### config.mk
export PLATFORM = ihp-sg13g2
export DESIGN_NAME = therm_duty_ctrl_flat
export DESIGN_NICKNAME = d
export VERILOG_FILES = /design/src/rtl/therm_duty_ctrl_if.sv /design/src/rtl/therm_duty_ctrl.sv /design/src/flat_wrapper.sv
export SDC_FILE = /design/constraint.sdc
export NUM_CORES = 1
export LEC_CHECK = 0
export BUFFER_PORTS_ARGS = -buffer_cell sg13g2_buf_2
export CAP_MARGIN = 20
export CORE_AREA = 18 18 81 84
export DETAILED_ROUTE_END_ITERATION = 8
export DIE_AREA = 0 0 99 102
export SLEW_MARGIN = 20
export SYNTH_ARGS = -nofsm -noshare
export SYNTH_HDL_FRONTEND = slang
export SYNTH_SLANG_ARGS = --single-unit
### constraint.sdc
create_clock -name clk -period 4.3 [get_ports clk]
set_clock_uncertainty 0.2 [all_clocks]
set_input_delay 0.86 -clock clk [delete_from_list [all_inputs] [get_ports clk]]
set_output_delay 0.86 -clock clk [all_outputs]
set_load 0.01 [all_outputs]
### src/rtl/therm_duty_ctrl_if.sv
// Configuration/status bundle between the PWM configuration side and the
// thermometer hold controller.
interface therm_duty_ctrl_if #(
    parameter int SEL_W = 3,
    parameter int H_W   = 5,
    parameter int LVL_W = 3
);
    logic             ena;
    logic [SEL_W-1:0] sel;
    logic             sel_load;
    logic             ramp_en;
    logic             tick;
    logic [H_W-1:0]   h;
    logic [LVL_W-1:0] level;
    logic             busy;
    logic             done;

    modport master (
        output ena, sel, sel_load, ramp_en, tick,
        input  h, level, busy, done
    );

    modport slave (
        input  ena, sel, sel_load, ramp_en, tick,
        output h, level, busy, done
    );
endinterface

### src/rtl/therm_duty_ctrl.sv
// Thermometer hold-word controller: latches a selector into a target level
// and walks the registered hold word toward it on PWM period boundaries,
// either in one jump (direct) or one level per period (ramp / soft-start).
//
// state   | meaning
// --------+-----------------------------------------------
// ST_IDLE | level equals target, ticks leave level alone
// ST_UP   | level below target, tick raises level
// ST_DOWN | level above target, tick lowers level
module therm_duty_ctrl #(
    parameter int SEL_W = 3,
    parameter int H_W   = 5,
    parameter int LVL_W = 3
) (
    input  logic            clk,
    input  logic            rst_n,
    therm_duty_ctrl_if.slave bus
);

    typedef enum logic [1:0] {
        ST_IDLE = 2'd0,
        ST_UP   = 2'd1,
        ST_DOWN = 2'd2
    } state_t;

    // Selector+1 is formed one bit wider so the all-ones selector cannot wrap.
    localparam logic [SEL_W:0]   H_MAX_S = (SEL_W+1)'(H_W);
    localparam logic [LVL_W-1:0] H_MAX_L = LVL_W'(H_W);
    localparam logic [LVL_W-1:0] ONE_L   = LVL_W'(1);

    state_t           state_q, state_d;
    logic [LVL_W-1:0] l_q, l_d;
    logic [LVL_W-1:0] t_q, t_d;
    logic [H_W-1:0]   h_q, h_d;
    logic             busy_q, busy_d;
    logic             done_q, done_d;
    logic [SEL_W:0]   sel_p1;

    // Next-state: target capture, tick-driven level step, and status flags.
    // The tick step uses the old target; a same-cycle load only changes t_d.
    always_comb begin
        state_d = state_q;
        l_d     = l_q;
        t_d     = t_q;
        h_d     = h_q;
        busy_d  = busy_q;
        done_d  = done_q;
        sel_p1  = {1'b0, bus.sel} + {{SEL_W{1'b0}}, 1'b1};

        if (bus.ena) begin
            if (bus.sel_load) begin
                t_d = (sel_p1 >= H_MAX_S) ? H_MAX_L : LVL_W'(sel_p1);
            end

            if (bus.tick) begin
                case (state_q)
                    ST_UP:   l_d = bus.ramp_en ? (l_q + ONE_L) : t_q;
                    ST_DOWN: l_d = bus.ramp_en ? (l_q - ONE_L) : t_q;
                    default: l_d = l_q;
                endcase
            end

            if (l_d < t_d) begin
                state_d = ST_UP;
            end else if (l_d > t_d) begin
                state_d = ST_DOWN;
            end else begin
                state_d = ST_IDLE;
            end

            busy_d = (l_d != t_d);
            // Only a tick landing on the target reports completion; a reload
            // that happens to match the current level just clears busy.
            done_d = bus.tick && (state_q != ST_IDLE) && (l_d == t_d);

            for (int i = 0; i < H_W; i++) begin
                h_d[i] = (i < int'(l_d));
            end
        end
    end

    // State registers; hold word is registered alongside the level.
    always_ff @(posedge clk or negedge rst_n) begin
        if (!rst_n) begin
            state_q <= ST_IDLE;
            l_q     <= '0;
            t_q     <= '0;
            h_q     <= '0;
            busy_q  <= 1'b0;
            done_q  <= 1'b0;
        end else begin
            state_q <= state_d;
            l_q     <= l_d;
            t_q     <= t_d;
            h_q     <= h_d;
            busy_q  <= busy_d;
            done_q  <= done_d;
        end
    end

    assign bus.h     = h_q;
    assign bus.level = l_q;
    assign bus.busy  = busy_q;
    assign bus.done  = done_q;

endmodule
### src/flat_wrapper.sv
// flat-port wrapper written by rule: the top's interface ports become plain ports
module therm_duty_ctrl_flat 
#(
    parameter int SEL_W = 3,
    parameter int H_W   = 5,
    parameter int LVL_W = 3
)
  (clk, rst_n, bus_ena, bus_sel, bus_sel_load, bus_ramp_en, bus_tick, bus_h, bus_level, bus_busy, bus_done);
  therm_duty_ctrl_if #(.SEL_W(SEL_W), .H_W(H_W), .LVL_W(LVL_W)) bus_i ();
  input  logic clk;
  input  logic rst_n;
  input wire logic [$bits(bus_i.ena)-1:0] bus_ena;
  input wire logic [$bits(bus_i.sel)-1:0] bus_sel;
  input wire logic [$bits(bus_i.sel_load)-1:0] bus_sel_load;
  input wire logic [$bits(bus_i.ramp_en)-1:0] bus_ramp_en;
  input wire logic [$bits(bus_i.tick)-1:0] bus_tick;
  output wire logic [$bits(bus_i.h)-1:0] bus_h;
  output wire logic [$bits(bus_i.level)-1:0] bus_level;
  output wire logic [$bits(bus_i.busy)-1:0] bus_busy;
  output wire logic [$bits(bus_i.done)-1:0] bus_done;
  assign bus_i.ena = bus_ena;
  assign bus_i.sel = bus_sel;
  assign bus_i.sel_load = bus_sel_load;
  assign bus_i.ramp_en = bus_ramp_en;
  assign bus_i.tick = bus_tick;
  assign bus_h = bus_i.h;
  assign bus_level = bus_i.level;
  assign bus_busy = bus_i.busy;
  assign bus_done = bus_i.done;
  therm_duty_ctrl #(.SEL_W(SEL_W), .H_W(H_W), .LVL_W(LVL_W)) u_core (.clk(clk), .rst_n(rst_n), .bus(bus_i));
endmodule
==> impl_metrics.csv, run 1 <==
group,metric,value,unit
setup_path,crit_cells,7,
grt,grt_first_pass_wirelength,5450,um
grt,grt_pass1_vias,932,
sta,fin_setup_tns,0,ns
finish,final_common_cell,"buf_2",
sta,worst_pin_slew,0.465,ns
grt,grt-ovfl-total,0,
floorplan,die_area,10100,um2
setup_path,worstSetupStartpointType,"input port",
floorplan,core_area,4010,um2
pwr,swShare,0.353,
synth,syn-instance-count,118,
setup_path,reg2reg_depth,6,
floorplan,die_h,102,um
pwr,intPower,348,uW
sta,drv_slew,0,
placed_design,hpwlAfterDp,2530,um
synth,yosysSeqAreaShare,0.411,
detailed_routing,vias_per_cell,6.17,
sta,final_hold_viol_count,0,
clocking,cts_tree,"done",
pwr,p_seq_frac,0.490,
placed_design,placed_cells,136,
setup_path,worst_ep_required_time,4.15,ns
min_path,hold_path.class,"register to register",
pwr,combPwrFrac,0.437,
finish,final_cells,139,
clocking,cts.clk_slew.worst_paths,0.07,ns
setup_path,slowest_stage,"a221oi_1",
detailed_routing,post_drt_wl_per_cell,23.3,um
grt,grt_usage,0.0478,
clocking,cts_setup_buffers,0,
placed_design,gp_congestion,0.508,
setup_path,end_kind,"register",
setup_path,critPathMaxStageDelay,0.41,ns
setup_path,critical_path.max_fanout,7,
sta,drv_fanout,0,
pwr,total_power,538,uW
finish,syn2layout_area_growth,10.9,%
synth,netlist_area,1670,um2
detailed_routing,num_vias,858,
pwr,peakVddDrop,10.2,mV
clocking,hold_buffers,0,
finish,antenna_cells,0,
detailed_routing,drt_iter0_drc,66,
floorplan,initial_core_util,0.416,
placed_design,dp_slack,2.04,ns
detailed_routing,route.detailed.drc,0,
clocking,cts_buffers,3,
setup_path,crit_start,"bus_tick",
setup_path,setup.worst_path.class,"input port to register",
grt,antenna_found_initial,0,
floorplan,die_width,99,um
synth,synth.net_count,127,
synth,synth.distinct_cells,27,
setup_path,cp-endpoint,"u_core.bus.done$_DFFE_PN0P_",
clocking,cts_resized,0,
setup_path,cp_top_family,"compound AO/OA/AOI/OAI gates",
floorplan,tap_cells,0,
sta,post-route-period-util,0.475,
setup_path,reg2reg_from,"u_core.bus.level[1]$_DFFE_PN0P_",
pwr,powerDensity,291,nW/um2
sta,max_freq,490,MHz
placed_design,portBuffers,18,
setup_path,regToRegSetupSlack,2.50,ns
setup_path,path_cells,"buf_2, inv_1, nor2_1, a221oi_1, xnor2_1, nand4_1, o21ai_1",
setup_path,arrival,1.89,ns
sta,setup_violations,0,
sta,fin_ws,2.26,ns
clocking,cts-root-buf,"buf_2",
clocking,cts.path.max_buffers,2,
clocking,clk_latency,0.17,ns
detailed_routing,dr.pass1.iters,4,
sta,min_period,2.04,ns
clocking,h-tree-depth,1,
synth,ys_ff_latch,14,
pwr,netSwitchingPower,190,uW
synth,yosysWarnings,1,
run_status,status,"completed",
pwr,p_leak,139,nW
grt,grt_max_degree,9,
finish,num-fill-cells,263,
finish,final_cell_mix,"buf_2, dfrbpq_1, inv_1",
setup_path,cp_num_buf_inv,2,
sta,rsz0062_at_grt,"no",
clocking,clkSinkCount,14,
floorplan,pin_count,19,
detailed_routing,wl,3240,um
finish,ff_latch_area,686,um2
finish,final_nets,150,
finish,drive_gt1_frac,0.165,
floorplan,rows,17,
detailed_routing,drt.antenna.violating_nets,0,
finish,multiInputGateArea,867,um2
flow_run,maxCapViolCount,0,
sta,slew_headroom,0.815,
setup_path,critical_path.reg2reg.endpoint,"u_core.bus.done$_DFFE_PN0P_",
pwr,p_clk_frac,0.073,
synth,synth_area_per_cell,14.1,um2
-- tightest hold or removal path: cells and delay by family, from the launching register on --
kind            cells  cell delay, ns
flops               1            0.20
simple gates        1            0.04
compound gates      1            0.04
-- sequential cells by signal, indices dropped and copies added, names as in the netlist --
| signal | cells |
|---|---|
| u_core.bus.h | 5 |
| u_core.state_q | 2 |
| u_core.bus.busy | 1 |
| u_core.bus.level | 2 |
| u_core.bus.done | 1 |
| u_core.t_q | 3 |
-- power by group through the flow --
| stage | Combinational (mW) | Clock [mW] | Sequential, mW |
|---|---|---|---|
| after floorplan | 0.160 | 0 | 0.270 |
| after global placement | 0.231 | 0 | 0.265 |
| after detailed placement | 0.235 | 0 | 0.267 |
| after CTS | 0.237 | 0.0403 | 0.263 |
| after global routing | 0.268 | 0.0436 | 0.268 |
| final | 0.235 | 0.0393 | 0.264 |
-- Yosys cell counts --
master	count	share of area
and4_1	2	0.017
xor2_1	3	0.026
a22oi_1	4	0.026
a21oi_2	1	0.0087
nand3_1	2	0.011
buf_2	1	0.0054
dfrbpq_1	14	0.41
xnor2_1	4	0.035
nor2b_1	4	0.022
nor2_2	1	0.0065
buf_4	1	0.0087
and3_1	1	0.0076
nor2_1	11	0.048
o21ai_1	12	0.065
nand4_1	4	0.026
nand2b_1	1	0.0054
inv_1	13	0.042
nor3_1	2	0.011
nor4_1	1	0.0065
a21oi_1	10	0.054
mux2_1	1	0.011
a221oi_1	4	0.035
and2_1	5	0.027
or2_1	1	0.0054
nand2_1	8	0.035
buf_1	3	0.013
a21o_1	4	0.030
-- final cells by class --
type                    instances  area share
multi-input cells              86       0.469
flip-flops and latches         14       0.371
clock buffers                   3      0.0147
repair buffers                 23       0.108
inverters                      13      0.0382
-- layer usage --
metal / GRT usage / vias up / wire (um)
Metal2: 0.120 / 393 / 1790
Metal1: - / 459 / -
Metal3: 0.0751 / 6 / 1440
Metal4: 0 / 0 / 16
Metal5: 0 / - / 0
-- through the flow --
stage / hold slack [ns] / area [um2] / utilization
global route: 0.120 / 1850 / 0.462
detailed placement: 0.0886 / 1820 / 0.455
CTS: 0.107 / 1850 / 0.462
global placement: 0.0830 / 1820 / 0.455
finish: 0.103 / 1850 / 0.462
floorplan: 0.0721 / 1670 / -
-- logic make-up (layout without fill, tap and decap cells) --
| kind of cell | Yosys count | after routing | share of synthesized area |
|---|---|---|---|
| and+or+nand+nor | 43 | 43 | 0.228 |
| AOI/OAI and AO/OA | 35 | 35 | 0.219 |
| buffers and inverters | 18 | 39 | 0.0696 |
| DFF | 14 | 14 | 0.411 |
| xor gates and xnor gates | 7 | 7 | 0.0609 |
| muxes | 1 | 1 | 0.0109 |
-- how the worst min path moves through the flow --
| stage | cells after the start | from | slack [ns] | end |
|---|---|---|---|---|
| finish | 2 | u_core.bus.done$_DFFE_PN0P_ | 0.10 | u_core.bus.done$_DFFE_PN0P_ |
| global route | 2 | u_core.bus.h[4]$_DFFE_PN0P_ | 0.12 | u_core.bus.h[4]$_DFFE_PN0P_ |
| CTS | 2 | u_core.bus.done$_DFFE_PN0P_ | 0.11 | u_core.bus.done$_DFFE_PN0P_ |
| detailed placement | 2 | u_core.bus.h[4]$_DFFE_PN0P_ | 0.09 | u_core.bus.h[4]$_DFFE_PN0P_ |
| global placement | 2 | u_core.bus.h[4]$_DFFE_PN0P_ | 0.08 | u_core.bus.h[4]$_DFFE_PN0P_ |
| floorplan | 2 | u_core.t_q[0]$_DFFE_PN0P_ | 0.07 | u_core.t_q[0]$_DFFE_PN0P_ |
Note: power is estimated with default switching activity, not from simulation.
==> run 2, diff against run 1 <==
Settings changed: ABC_AREA set to 1.
Clock period 4.3 ns to 2 ns, I/O delays scaled along.
==> impl_metrics.csv, run 2 <==
group,metric,value,unit
floorplan,initial_core_util,0.406,
synth,yosysSeqAreaShare,0.421,
synth,yosysWarnings,1,
setup_path,critical_path.reg2reg.endpoint,"u_core.bus.done$_DFFE_PN0P_",
sta,final_hold_viol_count,0,
finish,final_nets,159,
grt,grt_usage,0.0457,
floorplan,die_h,102,um
synth,netlist_area,1630,um2
min_path,hold_depth,2,
grt,grt_first_pass_wirelength,5040,um
floorplan,die_width,99,um
sta,drv_fanout,0,
grt,grt_pass1_vias,875,
detailed_routing,drt.antenna.violating_nets,0,
synth,synth_area_per_cell,12.9,um2
pwr,peakVddDrop,3.33,mV
synth,synth.distinct_cells,17,
detailed_routing,drt_iter0_drc,43,
sta,drv_slew,0,
floorplan,die_area,10100,um2
min_path,hold_start,"u_core.bus.done$_DFFE_PN0P_",
finish,largest_reg_flops,5,
grt,gr-usage-metal4,0.00188,
placed_design,hpwlAfterDp,2450,um
pwr,p_leak,142,nW
detailed_routing,route.detailed.drc,0,
setup_path,arrival,1.28,ns
clocking,cts_tree,"done",
grt,grt_max_degree,9,
synth,ys_ff_latch,14,
detailed_routing,wl,3000,um
synth,syn-instance-count,126,
floorplan,rows,17,
setup_path,reg2reg_depth,13,
placed_design,portBuffers,18,
sta,fin_ws,0.587,ns
setup_path,regToRegSetupSlack,0.59,ns
finish,final_cell_mix,"nand2_1, buf_2, nand2_2",
placed_design,dp_slack,0.429,ns
synth,synth_common_cells,"nand2_1, nand2_2, inv_1",
floorplan,tap_cells,0,
floorplan,core_area,4010,um2
flow_run,maxCapViolCount,0,
detailed_routing,dr.pass1.iters,4,
placed_design,gp_congestion,0.478,
grt,antenna_found_initial,0,
pwr,powerDensity,608,nW/um2
synth,synth.net_count,135,
grt,top_usage_layer,"Metal2",
synth,ys.flop_type,"dfrbpq_1",
sta,post-route-period-util,0.706,
clocking,hold_buffers,0,
clocking,h-tree-depth,1,
min_path,hold_path.class,"register to register",
min_path,whs_endpoint,"u_core.bus.done$_DFFE_PN0P_",
setup_path,worst_ep_required_time,1.87,ns
setup_path,worstSetupStartpointType,"register",
detailed_routing,vias_per_cell,5.49,
sta,max_freq,708,MHz
detailed_routing,num_vias,812,
setup_path,reg2reg_from,"u_core.bus.level[0]$_DFFE_PN0P_",
setup_path,setup.worst_path.class,"register to register",
clocking,cts.path.max_buffers,2,
setup_path,end_kind,"register",
synth,ys_top_cells_by_area,"dfrbpq_1, nand2_1, nand2_2",
sta,worst_pin_slew,0.213,ns
sta,min_period,1.41,ns
synth,synth_top_cell_area_share,0.421,
grt,metal2_usage,0.114,
clocking,clkSinkCount,14,
clocking,cts_buffers,3,
sta,fin_setup_tns,0,ns
floorplan,pin_count,19,
sta,slew_headroom,0.915,
detailed_routing,post_drt_wl_per_cell,20.3,um
setup_path,critical_path.max_fanout,6,
finish,drive_gt1_frac,0.311,
grt,grt-ovfl-total,0,
sta,rsz0062_at_grt,"no",
clocking,cts_resized,0,
synth,synth_area_leader_cell,"dfrbpq_1",
synth,synth.most_common_cell,"nand2_1",
finish,antenna_cells,0,
grt,grtUsagemetal3,0.0710,
finish,final_common_cell,"nand2_1",
finish,num-fill-cells,256,
sta,setup_violations,0,
run_status,status,"completed",
finish,syn2layout_area_growth,12.2,%
clocking,cts_setup_buffers,0,
clocking,cts-root-buf,"buf_2",
clocking,cts.clk_slew.worst_paths,0.08,ns
clocking,clk_latency,0.18,ns
run 2: layout make-up:
cell class | instances | area (um2) | area share
multi-input combinational | 90 | 802 | 0.439
sequential | 14 | 686 | 0.376
clock buffer | 3 | 27.2 | 0.0149
timing repair buffer | 22 | 192 | 0.105
inverter | 19 | 118 | 0.0646
run 2: worst max path at each step:
| stage | from | end | slack (ns) | cells past startpoint |
|---|---|---|---|---|
| 2_1_floorplan | bus_sel[2] | u_core.bus.done$_DFFE_PN0P_ | 0.60 | 13 |
| 3_3_place_gp | bus_sel[2] | u_core.bus.done$_DFFE_PN0P_ | 0.49 | 14 |
| 3_5_place_dp | bus_sel[2] | u_core.bus.done$_DFFE_PN0P_ | 0.43 | 14 |
| 4_1_cts | u_core.bus.level[1]$_DFFE_PN0P_ | u_core.bus.done$_DFFE_PN0P_ | 0.57 | 14 |
| 5_1_grt | u_core.bus.level[0]$_DFFE_PN0P_ | u_core.bus.done$_DFFE_PN0P_ | 0.42 | 13 |
| 6_report | u_core.bus.level[0]$_DFFE_PN0P_ | u_core.bus.done$_DFFE_PN0P_ | 0.59 | 13 |
run 2: kinds of logic after synthesis:
family          synth area share
buf+inv                   0.0858
simple gates               0.376
xor+xnor                 0.00892
compound gates             0.108
flops                      0.421
run 2: where the power goes:
| part | internal (mW) | switching [mW] |
|---|---|---|
| Sequential | 0.509 | 0.0649 |
| Clock | 0.0302 | 0.0540 |
| Combinational | 0.183 | 0.269 |
| Total | 0.722 | 0.388 |
run 2: routing by layer:
metal | up-vias | wire length (um)
Metal5 | - | 0
Metal2 | 340 | 1560
Metal4 | 0 | 107
Metal3 | 22 | 1330
Metal1 | 450 | -
run 2: critical path: stages, from the launching register on:
cell and delay, ns:
dfrbpq_1 0.28, xnor2_1 0.13, nand2_1 0.06, nand3_1 0.05, nand2_1 0.06, nand2_2 0.05
nand2_2 0.07, nand2_2 0.05, nand2_2 0.05, nor2b_2 0.06, nand2_2 0.07, nor2_2 0.06
nand3_1 0.07, nand2_1 0.04
run 2: through the flow:
| stage | cells | total power, mW | cell area [um2] | hold WS, ns | util |
|---|---|---|---|---|---|
| after floorplan | 126 | 0.893 | 1630 | 0.0912 | - |
| after global placement | 145 | 1.02 | 1800 | 0.0875 | 0.448 |
| after detailed placement | 145 | 1.04 | 1800 | 0.0865 | 0.448 |
| after CTS | 148 | 1.12 | 1830 | 0.109 | 0.455 |
| after global routing | 148 | 1.20 | 1830 | 0.131 | 0.455 |
| final | 148 | 1.11 | 1830 | 0.106 | 0.455 |
